This design was run with a modified .lib file in place of the original IHP SG13G2 PDK's. Gate delays, capacitances and power were changed (see the excerpt below), so these are not the results of the original IHP SG13G2. The PDK's .lef, .gds and wire RC files are unchanged.

$ cat src/rtl/adder_arbiter.sv
// Round-robin arbiter sharing one unsigned adder between NUM_REQ requesters.
// A single result register (res_valid is the EMPTY/FULL state bit) feeds a valid/ready output.
module adder_arbiter #(
    parameter int DATA_WIDTH = 4,
    parameter int NUM_REQ    = 2
) (
    input  logic                          clk,
    input  logic                          rst,
    input  logic [NUM_REQ-1:0]            req_valid,
    output logic [NUM_REQ-1:0]            req_ready,
    input  logic [NUM_REQ*DATA_WIDTH-1:0] req_a,
    input  logic [NUM_REQ*DATA_WIDTH-1:0] req_b,
    output logic                          res_valid,
    input  logic                          res_ready,
    output logic [DATA_WIDTH:0]           res_data,
    output logic [((NUM_REQ > 1) ? $clog2(NUM_REQ) : 1)-1:0] res_id
);

    localparam int ID_W   = (NUM_REQ > 1) ? $clog2(NUM_REQ) : 1;
    localparam int CAND_W = ID_W + 1;

    logic                  res_valid_q, res_valid_d;
    logic [DATA_WIDTH:0]   res_data_q, res_data_d;
    logic [ID_W-1:0]       res_id_q, res_id_d;
    logic [ID_W-1:0]       ptr_q, ptr_d;

    logic [DATA_WIDTH-1:0] a_arr [NUM_REQ];
    logic [DATA_WIDTH-1:0] b_arr [NUM_REQ];

    logic                  can_accept;
    logic                  grant_found;
    logic                  grant_valid;
    logic [ID_W-1:0]       grant_idx;
    logic [NUM_REQ-1:0]    grant_vec;
    logic [CAND_W-1:0]     cand;

    generate
        for (genvar gi = 0; gi < NUM_REQ; gi++) begin : g_unpack
            assign a_arr[gi] = req_a[gi*DATA_WIDTH +: DATA_WIDTH];
            assign b_arr[gi] = req_b[gi*DATA_WIDTH +: DATA_WIDTH];
        end
    endgenerate

    assign can_accept = !res_valid_q || res_ready;

    // Search starts at the pointer and wraps; the first valid requester wins.
    always_comb begin
        grant_found = 1'b0;
        grant_idx   = '0;
        grant_vec   = '0;
        cand        = '0;
        for (int k = 0; k < NUM_REQ; k++) begin
            cand = {1'b0, ptr_q} + CAND_W'(k);
            if (cand >= CAND_W'(NUM_REQ)) begin
                cand = cand - CAND_W'(NUM_REQ);
            end
            if (!grant_found && req_valid[cand[ID_W-1:0]]) begin
                grant_found                 = 1'b1;
                grant_idx                   = cand[ID_W-1:0];
                grant_vec[cand[ID_W-1:0]]   = 1'b1;
            end
        end
    end

    assign grant_valid = grant_found && can_accept && !rst;
    assign req_ready   = grant_valid ? grant_vec : '0;

    always_comb begin
        res_valid_d = res_valid_q;
        res_data_d  = res_data_q;
        res_id_d    = res_id_q;
        ptr_d       = ptr_q;
        if (res_valid_q && res_ready) begin
            res_valid_d = 1'b0;
        end
        // A new grant overrides the drain so back-to-back sums keep res_valid high.
        if (grant_valid) begin
            res_valid_d = 1'b1;
            res_data_d  = {1'b0, a_arr[grant_idx]} + {1'b0, b_arr[grant_idx]};
            res_id_d    = grant_idx;
            ptr_d       = (grant_idx == ID_W'(NUM_REQ - 1)) ? '0 : grant_idx + ID_W'(1);
        end
    end

    always_ff @(posedge clk or posedge rst) begin
        if (rst) begin
            res_valid_q <= 1'b0;
            res_data_q  <= '0;
            res_id_q    <= '0;
            ptr_q       <= '0;
        end else begin
            res_valid_q <= res_valid_d;
            res_data_q  <= res_data_d;
            res_id_q    <= res_id_d;
            ptr_q       <= ptr_d;
        end
    end

    assign res_valid = res_valid_q;
    assign res_data  = res_data_q;
    assign res_id    = res_id_q;

endmodule
$ cat config.mk
export PLATFORM = ihp-sg13g2
export DESIGN_NAME = adder_arbiter
export DESIGN_NICKNAME = d
export VERILOG_FILES = /design/src/rtl/adder_arbiter.sv
export SDC_FILE = /design/constraint.sdc
export NUM_CORES = 1
export LEC_CHECK = 0
export BUFFER_PORTS_ARGS = -buffer_cell sg13g2_buf_2
export CORE_AREA = 22 22 85 88
export DETAILED_ROUTE_END_ITERATION = 6
export DIE_AREA = 0 0 107 110
export LIB_FILES = /design/modified/sg13g2_stdcell_typ_1p20V_25C.lib
export SYNTH_ARGS = -nofsm -noshare
export SYNTH_HDL_FRONTEND = slang
export SYNTH_SLANG_ARGS = --single-unit
$ cat constraint.sdc
create_clock -name clk -period 1.41 [get_ports clk]
set_input_delay 0.0705 -clock clk [delete_from_list [all_inputs] [get_ports clk]]
set_output_delay 0.0705 -clock clk [all_outputs]
set_load 0.005 [all_outputs]
$ cat ihp-sg13g2_excerpts/config.mk
# Some lines of ihp-sg13g2/config.mk
# The design's config.mk overrides what is set with ?=.
export DONT_USE_CELLS += \
sg13g2_lgcp_1 \
sg13g2_sighold \
sg13g2_slgcp_1 \
sg13g2_dfrbp_2
export IO_PLACER_V ?= Metal2
export IO_PLACER_H ?= Metal3
export CORE_MARGIN ?= 17.5
export PLACE_DENSITY ?= 0.65
export MIN_ROUTING_LAYER    ?= Metal2
export MAX_ROUTING_LAYER    ?= Metal5
$ cat ihp-sg13g2_excerpts/tech.lef
# Some lines of ihp-sg13g2/lef/sg13g2_tech.lef
LAYER Metal1
  TYPE ROUTING ;
  DIRECTION HORIZONTAL ;
  PITCH 0.42 ;
  WIDTH 0.16 ;
END Metal1
LAYER Metal2
  TYPE ROUTING ;
  DIRECTION VERTICAL ;
  PITCH 0.48 ;
  WIDTH 0.20 ;
END Metal2
LAYER Metal3
  TYPE ROUTING ;
  DIRECTION HORIZONTAL ;
  PITCH 0.42 ;
  WIDTH 0.20 ;
END Metal3
LAYER Metal4
  TYPE ROUTING ;
  DIRECTION VERTICAL ;
  PITCH 0.48 ;
  WIDTH 0.20 ;
END Metal4
LAYER Metal5
  TYPE ROUTING ;
  DIRECTION HORIZONTAL ;
  PITCH 0.42 ;
  WIDTH 0.20 ;
END Metal5
# Some lines of ihp-sg13g2/lef/sg13g2_stdcell.lef
SITE CoreSite
  CLASS CORE ;
  SIZE 0.48 BY 3.78 ;
END CoreSite
$ cat ihp-sg13g2_excerpts/setRC.tcl
# Some lines of ihp-sg13g2/setRC.tcl
# Resistance in kohm and capacitance in pF, per um of wire. Final timing uses extracted values instead.
set_layer_rc -layer Metal2 -resistance 2.53519E-03 -capacitance 1.69121E-04
set_layer_rc -layer Metal3 -resistance 1.54329E-03 -capacitance 1.82832E-04
set_layer_rc -layer Metal4 -resistance 6.31424E-04 -capacitance 1.66454E-04
set_layer_rc -layer Metal5 -resistance 6.84051E-04 -capacitance 8.57431E-05
set_wire_rc -signal -resistance 2.07259E-03 -capacitance 1.73072E-04
set_wire_rc -clock -resistance 2.48603E-03 -capacitance 1.44812E-04
$ cat ihp-sg13g2_excerpts/modified/cells.lib
/* modified .lib (not the original values) */
/* Excerpt of the modified library that the flow read. Cells: for some kinds of gate, the type with
   the most instances after synthesis of the first run. Some cells of the worst setup path after
   synthesis of the first run are included. Delay tables are given for some arcs of that path, cut
   to the rows and columns near its slews and loads. The other tables are samples, cut to their
   first index points. Everything else is left out. */
/* /design/modified/sg13g2_stdcell_typ_1p20V_25C.lib (modified) */
library (sg13g2_stdcell_typ_1p20V_25C) {
  delay_model : table_lookup;
  capacitive_load_unit (1,pf);
  leakage_power_unit : "1pW";
  time_unit : "1ns";
  voltage_unit : "1V";
  input_threshold_pct_fall : 50;
  input_threshold_pct_rise : 50;
  nom_voltage : 1.2;
  output_threshold_pct_fall : 50;
  output_threshold_pct_rise : 50;
  slew_lower_threshold_pct_fall : 20;
  slew_lower_threshold_pct_rise : 20;
  slew_upper_threshold_pct_fall : 80;
  slew_upper_threshold_pct_rise : 80;
  power_lut_template (POWER_7x7ds1) {
    variable_1 : input_transition_time;
    variable_2 : total_output_net_capacitance;
  }
  lu_table_template (TIMING_DELAY_7x7ds1) {
    variable_1 : input_net_transition;
    variable_2 : total_output_net_capacitance;
  }
  power_lut_template (passive_POWER_7x1ds1) {
    variable_1 : input_transition_time;
  }
  cell (sg13g2_a21oi_1) {
    area : 9.072;
    cell_leakage_power : 192.321;
    pin (Y) {
      direction : "output";
      function : "!((A1*A2)+B1)";
      timing () {
        related_pin : "A1";
        timing_sense : negative_unate;
        timing_type : combinational;
        cell_rise (TIMING_DELAY_7x7ds1) {
          index_1 ("0.0186, 0.0966");
          index_2 ("0.001, 0.0234, 0.039");
          values ( \
            "0.0830311, 0.316304, 0.475663", \
            "0.128587, 0.373757, 0.533866" \
          );
        }
      }
    }
    pin (A1) {
      direction : "input";
      capacitance : 0.00247141;
    }
    pin (A2) {
      direction : "input";
      capacitance : 0.00250058;
    }
    pin (B1) {
      direction : "input";
      capacitance : 0.0023602;
    }
  }
  cell (sg13g2_and2_1) {
    area : 9.072;
    cell_leakage_power : 209.167;
    pin (X) {
      direction : "output";
      function : "(A*B)";
      timing () {
        related_pin : "A";
        timing_sense : positive_unate;
        timing_type : combinational;
        cell_rise (TIMING_DELAY_7x7ds1) {
          index_1 ("0.0186, 0.0966, 0.174");
          index_2 ("0.001, 0.0234, 0.039");
          values ( \
            "0.0662975, 0.135082, 0.178785", \
            "0.0984872, 0.168245, 0.211872", \
            "0.119611, 0.190195, 0.234048" \
          );
        }
      }
    }
    pin (A) {
      direction : "input";
      capacitance : 0.0022883;
    }
    pin (B) {
      direction : "input";
      capacitance : 0.00228251;
    }
  }
  cell (sg13g2_buf_4) {
    area : 14.5152;
    cell_leakage_power : 691.576;
    pin (X) {
      direction : "output";
      function : "A";
      timing () {
        related_pin : "A";
        timing_sense : positive_unate;
        timing_type : combinational;
        cell_fall (TIMING_DELAY_7x7ds1) {
          index_1 ("0.0186, 0.0966, 0.174");
          index_2 ("0.001, 0.0936, 0.156");
          values ( \
            "0.0967891, 0.196301, 0.251191", \
            "0.15476, 0.255835, 0.310969", \
            "0.193014, 0.297323, 0.352406" \
          );
        }
      }
    }
    pin (A) {
      direction : "input";
      capacitance : 0.00429449;
    }
  }
  cell (sg13g2_dfrbpq_1) {
    area : 48.9888;
    cell_leakage_power : 847.457;
    pin (Q) {
      direction : "output";
      function : "IQ";
      timing () {
        related_pin : "CLK";
        timing_sense : non_unate;
        timing_type : rising_edge;
        cell_fall (TIMING_DELAY_7x7ds1) {
          index_1 ("0.0186, 0.0966, 0.174");
          index_2 ("0.001, 0.0234");
          values ( \
            "0.239142, 0.324133", \
            "0.297436, 0.382622", \
            "0.336624, 0.421766" \
          );
        }
      }
    }
    pin (CLK) {
      direction : "input";
      capacitance : 0.00238192;
      internal_power () {
        rise_power (passive_POWER_7x1ds1) {
          index_1 ("0.0186, 0.0966, 0.174");
          values ( \
            "0.0107154, 0.0103407, 0.0103663" \
          );
        }
      }
    }
    pin (D) {
      direction : "input";
      capacitance : 0.00122087;
    }
    pin (RESET_B) {
      direction : "input";
      capacitance : 0.00437453;
    }
    ff (IQ,IQN) {
      clear : "RESET_B'";
      clocked_on : "CLK";
      next_state : "D";
    }
  }
  cell (sg13g2_inv_1) {
    area : 5.4432;
    cell_leakage_power : 99.5451;
    pin (Y) {
      direction : "output";
      function : "!(A)";
      timing () {
        related_pin : "A";
        timing_sense : negative_unate;
        timing_type : combinational;
        cell_rise (TIMING_DELAY_7x7ds1) {
          index_1 ("0.0186, 0.0966, 0.174");
          index_2 ("0.001, 0.0234");
          values ( \
            "0.0289962, 0.119705", \
            "0.0561651, 0.179604", \
            "0.0697376, 0.227052" \
          );
        }
      }
    }
    pin (A) {
      direction : "input";
      capacitance : 0.00306817;
    }
  }
  cell (sg13g2_mux2_1) {
    area : 18.144;
    cell_leakage_power : 302.997;
    pin (X) {
      direction : "output";
      function : "(!S*A0)+(S*A1)";
      timing () {
        related_pin : "A0";
        timing_sense : positive_unate;
        timing_type : combinational;
        cell_rise (TIMING_DELAY_7x7ds1) {
          index_1 ("0.0186, 0.0966");
          index_2 ("0.001, 0.0234");
          values ( \
            "0.129863, 0.245946", \
            "0.188239, 0.304869" \
          );
        }
      }
    }
    pin (A0) {
      direction : "input";
      capacitance : 0.00322544;
    }
    pin (A1) {
      direction : "input";
      capacitance : 0.00334615;
    }
    pin (S) {
      direction : "input";
      capacitance : 0.00585836;
    }
  }
  cell (sg13g2_nand2_1) {
    area : 7.2576;
    cell_leakage_power : 112.119;
    pin (Y) {
      direction : "output";
      function : "!(A*B)";
      timing () {
        related_pin : "A";
        timing_sense : negative_unate;
        timing_type : combinational;
        cell_rise (TIMING_DELAY_7x7ds1) {
          index_1 ("0.0186, 0.0966, 0.174");
          index_2 ("0.001, 0.0234, 0.039");
          values ( \
            "0.0254442, 0.0972835, 0.145708", \
            "0.0489503, 0.145055, 0.195206", \
            "0.0606808, 0.182905, 0.239046" \
          );
        }
      }
    }
    pin (A) {
      direction : "input";
      capacitance : 0.0031168;
    }
    pin (B) {
      direction : "input";
      capacitance : 0.00321637;
    }
  }
  cell (sg13g2_nor2_1) {
    area : 7.2576;
    cell_leakage_power : 115.264;
    pin (Y) {
      direction : "output";
      function : "!(A+B)";
    }
    pin (A) {
      direction : "input";
      capacitance : 0.00349678;
    }
    pin (B) {
      direction : "input";
      capacitance : 0.00335692;
    }
  }
  cell (sg13g2_nor2b_2) {
    area : 12.7008;
    pin (Y) {
      direction : "output";
      function : "!(A+!B_N)";
      timing () {
        related_pin : "B_N";
        timing_sense : positive_unate;
        timing_type : combinational;
        cell_fall (TIMING_DELAY_7x7ds1) {
          index_1 ("0.0186, 0.0966");
          index_2 ("0.001, 0.0468, 0.078");
          values ( \
            "0.129592, 0.240087, 0.306926", \
            "0.197654, 0.310091, 0.377056" \
          );
        }
      }
    }
    pin (A) {
      direction : "input";
      capacitance : 0.0065224;
    }
    pin (B_N) {
      direction : "input";
      capacitance : 0.00308254;
    }
  }
  cell (sg13g2_o21ai_1) {
    area : 9.072;
    cell_leakage_power : 234.284;
    pin (Y) {
      direction : "output";
      function : "!((A1+A2)*B1)";
      timing () {
        related_pin : "A1";
        timing_sense : negative_unate;
        timing_type : combinational;
        cell_rise (TIMING_DELAY_7x7ds1) {
          index_1 ("0.0186, 0.0966, 0.174");
          index_2 ("0.001, 0.0234, 0.039");
          values ( \
            "0.0675099, 0.225863, 0.334294", \
            "0.0963018, 0.258592, 0.367309", \
            "0.115023, 0.286603, 0.395717" \
          );
        }
      }
      internal_power () {
        related_pin : "B1";
        rise_power (POWER_7x7ds1) {
          index_1 ("0.0186, 0.0966");
          index_2 ("0.001, 0.0234, 0.039");
          values ( \
            "0.00115651, 0.00150723, 0.00150202", \
            "0.00105178, 0.00134604, 0.00137266" \
          );
        }
      }
    }
    pin (A1) {
      direction : "input";
      capacitance : 0.00364127;
    }
    pin (A2) {
      direction : "input";
      capacitance : 0.00360785;
    }
    pin (B1) {
      direction : "input";
      capacitance : 0.0034664;
    }
  }
  cell (sg13g2_or3_1) {
    area : 12.7008;
    cell_leakage_power : 170.692;
    pin (X) {
      direction : "output";
      function : "(A+B+C)";
      timing () {
        related_pin : "C";
        timing_sense : positive_unate;
        timing_type : combinational;
        cell_rise (TIMING_DELAY_7x7ds1) {
          index_1 ("0.0966, 0.174");
          index_2 ("0.001, 0.0234, 0.039");
          values ( \
            "0.142677, 0.245889, 0.312788", \
            "0.177747, 0.282783, 0.350042" \
          );
        }
      }
    }
    pin (A) {
      direction : "input";
      capacitance : 0.00215321;
    }
    pin (B) {
      direction : "input";
      capacitance : 0.00209793;
    }
    pin (C) {
      direction : "input";
      capacitance : 0.00199456;
    }
  }
  cell (sg13g2_xor2_1) {
    area : 14.5152;
    cell_leakage_power : 229.173;
    pin (X) {
      direction : "output";
      function : "(A^B)";
      timing () {
        related_pin : "A";
        timing_sense : non_unate;
        timing_type : combinational;
        cell_rise (TIMING_DELAY_7x7ds1) {
          index_1 ("0.0186, 0.0966");
          index_2 ("0.001, 0.0234");
          values ( \
            "0.0663606, 0.215454", \
            "0.0986937, 0.252857" \
          );
        }
      }
      internal_power () {
        related_pin : "B";
        rise_power (POWER_7x7ds1) {
          index_1 ("0.0186, 0.0966");
          index_2 ("0.001, 0.0234");
          values ( \
            "0.00853478, 0.00803189", \
            "0.00769779, 0.00763111" \
          );
        }
      }
    }
    pin (A) {
      direction : "input";
      capacitance : 0.00620489;
    }
    pin (B) {
      direction : "input";
      capacitance : 0.00554646;
    }
  }
}
Results with the modified .lib:
Word level (Yosys, flattened, before mapping)

Cells that the tools add are included.

Input port bits: 21
Output and inout port bits: 9
Bits in registers: 8

Mux-type cells: 26
$add $sub $neg: 5
Bitwise logic cells: 2
Reduce and logical (&&, ||, !) cells: 11
Order comparisons: 7

Operator list:

| kind                | count |
|---|---|
| $mux 4              | 6 |
| $mux 1              | 15 |
| $logic_and 1x1->1   | 6 |
| $mux 2              | 3 |
| $add 4x4->5         | 1 |
| $ge 2x2->1 const B  | 2 |
| $lt 1x2->1 const B  | 2 |
| $logic_not 1->1     | 3 |
| $add 1x1->2 const B | 1 |
| $demux 1 s1         | 2 |
| $ge 1x1->1 const B  | 2 |
| $ge 1x2->1 const B  | 1 |
| $not 1->2           | 1 |
| $or 2x2->2          | 1 |
| $reduce_bool 2->1   | 1 |
| $sub 1x1->1 const B | 2 |
| $add 1x1->1 const B | 1 |
| $logic_or 1x1->1    | 1 |

Logic depth before layout (Yosys ltp)

Gate-level depths: netlist of the first run.

Depth in word-level cells: 13
Mapped depth: 6
Depth with buffers taken out: 5

Least setup slack after synthesis of the first run

Ideal clock, no wire load.

Kind: register to register
Start: register res_valid_q (netlist: res_valid)
End: register res_data_q[4] (netlist: res_data[4])
Library setup time: 0.187 ns
Stages on the path, launching flop included: 6
Buffers on the path: 1
Setup slack: -0.055 ns
Required time: 1.223 ns
Arrival: 1.278 ns
Path through: dfrbpq_1 nor2b_2 or3_1 buf_4 nor4_2 or3_1

Cells in the longest elaborated chain, start to end: 4

RTL lines:

| element                        | line | text |
|---|---|---|
| from (decl)                    | 22   | `logic res_valid_q, res_valid_d;` |
| from (signal assigned)         | 92   | `res_valid_q <= res_valid_d;` |
| $logic_not 1->1                | 44   | `assign can_accept = !res_valid_q \|\| res_ready;` |
| $logic_or 1x1->1               | 44   |  |
| $logic_and 1x1->1 (2 in a row) | 65   | `assign grant_valid = grant_found && can_accept && !rst;` |
| to (signal assigned)           | 93   | `res_data_q <= res_data_d;` |
| to (decl)                      | 23   | `logic [DATA_WIDTH:0] res_data_q, res_data_d;` |

No other way between the ends.
A chain may end at the register's enable or synchronous reset.

Final worst setup path of the first run

Start: register res_valid_q (netlist: res_valid)
End: register res_id_q (netlist: res_id)

Cells in the longest elaborated chain, start to end: 4

RTL lines:

| element                        | line | text |
|---|---|---|
| $logic_not 1->1                | 44   |  |
| $logic_or 1x1->1               | 44   |  |
| $logic_and 1x1->1 (2 in a row) | 65   |  |
| to (signal assigned)           | 94   | `res_id_q <= res_id_d;` |
| to (decl)                      | 24   | `logic [ID_W-1:0] res_id_q, res_id_d;` |

No other way between the ends.

Cells and area after synthesis of the first run, for the excerpt's cell types

Instances and area:

| cell type                     | count | total area (µm²) |
|---|---|---|
| dfrbpq_1                      | 8     | 391.9 |
| o21ai_1                       | 7     | 63.5 |
| nor2_1                        | 7     | 50.8 |
| xor2_1                        | 6     | 87.1 |
| a21oi_1                       | 6     | 54.4 |
| nand2_1                       | 6     | 43.5 |
| inv_1                         | 4     | 21.8 |
| mux2_1                        | 3     | 54.4 |
| or3_1                         | 3     | 38.1 |
| and2_1                        | 3     | 27.2 |
| buf_4                         | 2     | 29.0 |
| nor2b_2                       | 1     | 12.7 |
| types not in the excerpt (12) | 23    | 275.7 |
| total                         | 79    | 1,150.2 |

Worst setup path after synthesis of the first run, arc by arc

Ideal clock, no wire load.

Kind: register to register
Clock arrival at the launching flip-flop: 0.0000 ns

Arcs:

| cell type | timing arc | transitions  | input transition (ns) | load capacitance (pF) | cell delay (ns) | output arrival (ns) |
|---|---|---|---|---|---|---|
| dfrbpq_1  | CLK -> Q   | rise -> fall | 0.0000                | 0.0080                | 0.2519          | 0.2519 |
| nor2b_2   | B_N -> Y   | fall -> fall | 0.0537                | 0.0076                | 0.1763          | 0.4282 |
| or3_1     | B -> X     | fall -> fall | 0.0564                | 0.0076                | 0.2526          | 0.6808 |
| buf_4     | A -> X     | fall -> fall | 0.0743                | 0.0335                | 0.1735          | 0.8543 |
| nor4_2    | A -> Y     | fall -> rise | 0.0644                | 0.0021                | 0.2453          | 1.0996 |
| or3_1     | C -> X     | rise -> rise | 0.1728                | 0.0012                | 0.1782          | 1.2778 |

Arrival: 1.2778 ns
Required time: 1.2231 ns
Setup slack: -0.0547 ns

Results with the modified .lib:
==> metrics.txt, run 1 <==
fin area=1600 um^2; min-delay src=res_ready; Pwr Total=0.0006173 W; clock skew=0.001266 ns; Critical Path Start Type=flip-flop; total die area=11,770 um^2; largest net degree at the start of global routing=9; Area Growth Syn to Fin=39.12%; slowest stage delay, CP=0.37 ns; vias per cell=5.173; Mapped Avg Cell Area=14.56 um^2; sequential cell area fraction in the yosys report=34.07%; H-tree Lvls=1; grt ovf=0; failing checks=negative setup slack; final setup violation count=9; Min-Delay Endpoint=res_valid; Min Hold Slack=0.2417 ns; Final min period=1.568 ns; #FFs+latches synth=8; CP Cell Sequence=nor2b_2, or3_2, nor2_2, buf_1, a21o_1; row cnt=17; Setup WS pre-CTS=-0.1286 ns; Skew-Pair Late Insertion Delay=0.25 ns; final net count=150; area of placed instances=1473 um^2; Cells after Synth=79; CORE AREA=4041 um^2; Critical Path AT=1.63 ns; initial antenna violation count=0; HP Class=in -> reg; post-synth cell types=24; maximum buffer depth of the clock tree=2; Post-DP HPWL=2.375 mm; hold path depth=3; WS Path Type=reg -> reg; syn nets=100; Clock Sinks=8; critical path's slowest cell=or3_2; vias in the first global route=700; n_taps=0; CTS Buf Count=3; relative slew slack=85.77%; Worst Max-Slew Pin Slew=0.3568 ns; final worst path period share=111.2%; starting density of the core=28.47%; worst setup margin=-0.1580 ns; Die X=107 um; fraction of layout cells with a size suffix above 1=35.43%; Post-DRT Antenna Nets=0; reg2reg setup slack=-0.16 ns; antenna cells=0; cts hold-fix bufs=0; wire length per cell=22.09 um; Mapped Area=1150 um^2; root buffer cell=buf_2; via count=657; CP Capture Type=flip-flop; RSZ-0062 raised after global routing=true; DRC=0; clk slew on worst S/H paths=0.07 ns; max-fanout violation count=0; first-pass GRT wire length=4.276 mm; Max Transition Viols Final=0; Max-Cap Viols=0; Hold Vio Cnt, Final=0; Max Fclk=637.8 MHz; synth warn=1; critical path required time=1.47 ns; CTS tree=done; maximum vdd drop=0.0009384 V; total global-route track usage=3.379%; static leakage=171.8 nW; status=finished with violations; Port Buffers=29; R2R depth=5; FF-to-FF End=res_id; r2r startpoint=res_valid; pwr/cell area=385.7 nW/um^2; Die Ht=110 um; gpl congestion=0.5264; Boundary Pins=30; final WL=2.806 mm; CP Max Fanout=5; DR iter-0 viols=39; First-pass DRT Iterations=4
==> metal layers <==
metal	wire length, um	GRT usage (%)	up-vias	share of wire (%)
Metal5	0	0	-	0
Metal4	0	0	0	0
Metal3	1310	5.637	0	47
Metal2	1496	8.129	278	53
Metal1	-	-	379	-
==> critical path, delay by kind of cell, from the launching register on <==
family / cells / cell delay (ns)
AND/OR/NAND/NOR: 3 / 0.75
flip-flops: 1 / 0.30
buffers and inverters: 1 / 0.18
AO/OA/AOI/OAI: 1 / 0.15
==> where the power goes <==
group	internal (W)	total, W	switching [W]
clock	0.0000279	0.0000707	0.0000427
sequential	0.000352	0.000368	0.0000160
combinational	0.0000907	0.000179	0.0000881
==> cell type report <==
type,count,area (um^2)
multi-input cells,65,723.9
clock buffers,3,27.22
repair buffers,47,433.6
inverters,4,21.77
fillers,279,2440
flip-flops and latches,8,393.7
==> cells in the mapped netlist <==
cell | number | area share, %
mux2_1 | 3 | 4.7
xnor2_1 | 4 | 5.0
nand3b_1 | 1 | 1.1
xor2_1 | 6 | 7.6
nand3_1 | 4 | 3.2
a21oi_1 | 6 | 4.7
a21o_1 | 2 | 2.2
or2_2 | 1 | 0.95
o21ai_1 | 7 | 5.5
nor3_2 | 1 | 1.4
and2_1 | 3 | 2.4
nand2_1 | 6 | 3.8
a22oi_1 | 3 | 2.8
nor2b_2 | 1 | 1.1
or3_1 | 3 | 3.3
buf_4 | 2 | 2.5
nor2_2 | 1 | 0.95
nor2_1 | 7 | 4.4
nor4_2 | 1 | 1.9
or2_1 | 1 | 0.79
nor3_1 | 3 | 2.4
a221oi_1 | 1 | 1.3
inv_1 | 4 | 1.9
dfrbpq_1 | 8 | 34
==> metrics by stage <==
stage	instances	setup TNS (ns)	utilization [%]
finish	127	-0.8940	39.60
global route	127	-1.914	39.60
CTS	125	-0.8346	38.84
detailed placement	118	-0.5035	36.46
global placement	118	-0.1432	36.46
floorplan	79	-0.05469	-
==> state kept, by name (all words and copies together), names as in the netlist <==
register and flops:
res_valid 1, res_data 5, ptr_q 1, res_id 1
==> cells in the final DEF, fill, tap and decap left out <==
cell	count
a221oi_1	1
nor2_2	2
or3_1	2
mux2_1	3
or2_2	1
a22oi_1	3
dfrbpq_2	1
buf_4	1
and2_1	3
o21ai_1	7
nand3b_1	1
nand3_1	4
nor4_2	1
a21o_1	2
inv_1	4
or3_2	1
buf_2	32
a21oi_2	2
nor2b_2	1
or2_1	1
xnor2_1	4
dfrbpq_1	7
buf_1	15
xor2_1	6
nor2_1	6
nand2_1	6
a21oi_1	4
nor3_2	1
buf_8	2
nor3_1	3
==> timing repair <==
| item | CTS | global route |
|---|---|---|
| setup endpoints to repair | 9 | 9 |
| pin swaps | 4 | 6 |
| gates resized for setup | 6 | 3 |
| setup buffers | 4 | 2 |
==> kinds of logic after synthesis <==
family / after synthesis / share of synthesized area (%)
mux: 3 / 4.732
buf+inv: 6 / 4.417
xor+xnor: 10 / 12.62
simple gates: 33 / 27.61
compound gates: 19 / 16.55
flops: 8 / 34.07
==> worst max path at each step <==
stage | from | endpoint | slack, ns
5_1_grt | res_valid | res_data[3] | -0.28
2_1_floorplan | res_valid | res_data[4] | -0.05
6_report | res_valid | res_id | -0.16
4_1_cts | res_valid | req_ready[1] | -0.14
3_5_place_dp | res_valid | res_data[3] | -0.13
3_3_place_gp | res_valid | res_id | -0.05
(Power assumes the default switching activity.)
==> run 2, diff against run 1 <==
Settings changed: BUFFER_PORTS_ARGS -buffer_cell sg13g2_buf_2 to -buffer_cell sg13g2_buf_1.
Results with the modified .lib:
==> metrics.txt, run 2 (synthesis gave the netlist of run 1 again) <==
DR WL Metal4=28 um; Core Util, Final=39.74%; wire length per cell=20.67 um; static leakage=171.1 nW; final net count=157; Max Fclk=630.4 MHz; total global-route track usage=3.271%; antenna cells=0; commonest cells after routing, fill and taps aside=50 x buf_1, 8 x dfrbpq_1, 7 x o21ai_1; Die X=107 um; WS Path Type=reg -> reg; RSZ-0062 raised after global routing=true; Post-DP HPWL=2.399 mm; worst setup margin=-0.1762 ns; Boundary Pins=30; maximum vdd drop=0.0006550 V; fraction of layout cells with a size suffix above 1=12.69%; Multi-input gate area=731.2 um^2; DR iter-0 viols=20; Post-DRT Antenna Nets=0; commonest non-fill, non-tap cell in the layout=buf_1; starting density of the core=28.47%; critical path required time=1.47 ns; First-pass DRT Iterations=4; final setup violation count=9; Skew-Pair Late Insertion Delay=0.25 ns; CORE AREA=4041 um^2; Max Transition Viols Final=0; CP Capture Type=flip-flop; Area Growth Syn to Fin=39.59%; total die area=11,770 um^2; root buffer cell=buf_2; status=finished with violations; Final min period=1.586 ns; FF/Latch Area=391.9 um^2; CTS tree=done; clk slew on worst S/H paths=0.07 ns; Critical Path AT=1.65 ns; grt ovf=0; pwr/cell area=379.9 nW/um^2; n_taps=0; HP Class=in -> reg; via count=687; area of placed instances=1459 um^2; Die Ht=110 um; Worst Max-Slew Pin Slew=0.3631 ns; largest net degree at the start of global routing=9; clock skew=0.002189 ns; Max-Cap Viols=0; Port Buffers=29; Metal3 routed WL=1.293 mm; relative slew slack=85.52%; Metal2 WL=1.448 mm; Critical Path Start Type=flip-flop; max reg flops=5; final WL=2.770 mm; CP Max Fanout=4; CTS Buf Count=3; Clock Sinks=8; maximum buffer depth of the clock tree=2; DRC=0; Layout fillers=268; failing checks=negative setup slack; row cnt=17; first-pass GRT wire length=4.183 mm; vias in the first global route=706; vias per cell=5.127; max-fanout violation count=0; H-tree Lvls=1; Hold Vio Cnt, Final=0; cts hold-fix bufs=0; final worst path period share=112.5%; gpl congestion=0.5268; fin area=1606 um^2; initial antenna violation count=0
==> run 2: cell types whose count changed in the layout (fill, tap and decap cells not counted), sizes merged <==
cell | previous run | this run
buf | 50 | 57
==> run 2: metrics by stage <==
step                worst slack, ns   power, W  hold WS [ns]  std cells  setup TNS (ns)
floorplan                  -0.05469  0.0004588        0.3011         79        -0.05469
global placement           -0.03462  0.0005253        0.4016        123         -0.1008
detailed placement          -0.1596  0.0005310        0.4051        123         -0.6493
CTS                         -0.1522  0.0006082        0.2740        131         -0.8035
global route                -0.2881  0.0006492        0.2748        134          -1.973
finish                      -0.1762  0.0006100        0.2776        134         -0.7698
==> run 2: final cells by class <==
class                           instances  share of cell area [%]
Clock buffer                            3                   1.695
Timing Repair Buffer                   54                   27.01
Inverter                                4                   1.356
Sequential cell                         8                   24.41
Multi-Input combinational cell         65                   45.54
==> run 2: critical path: stages (launching register included) <==
cell,delay [ns]
dfrbpq_1,0.30
nor2b_2,0.18
or3_2,0.32
buf_4,0.17
nor4_2,0.24
or3_1,0.20
==> run 2: path summary, 6_finish.rpt <==
check / startpoint / end / slack (ns) / cells after the start
worst min-delay path: res_ready / res_valid / 0.28 / 3
worst max-delay path: res_valid / res_data[4] / -0.18 / 5
min in group asynchronous: rst / res_id / 0.47 / 2
worst max register to register: res_valid / res_data[4] / -0.18 / 5
worst min register to register: res_data[2] / res_data[2] / 0.43 / 2
max in group asynchronous: rst / res_data[4] / 0.90 / 2
==> run 2: timing repair <==
| item | 4_1_cts | 5_1_grt |
|---|---|---|
| resized for setup | 4 | 4 |
| setup endpoints to repair | 9 | 9 |
| pin swaps | 5 | 3 |
| setup buffers | 5 | 3 |
==> run 2: power by group <==
| part | switching (W) | total, W | internal [W] |
|---|---|---|---|
| logic | 0.0000906 | 0.000174 | 0.0000831 |
| clock network | 0.0000439 | 0.0000720 | 0.0000279 |
| registers | 0.0000139 | 0.000364 | 0.000350 |
| total | 0.000148 | 0.000610 | 0.000461 |
==> run 2: layer usage <==
layer   global-route usage (%)  share of wire [%]  up-vias
Metal5                       0                  0        -
Metal1                       -                  -      391
Metal3                   5.223                 47        4
Metal2                   8.170                 52      292
Metal4                       0                1.0        0
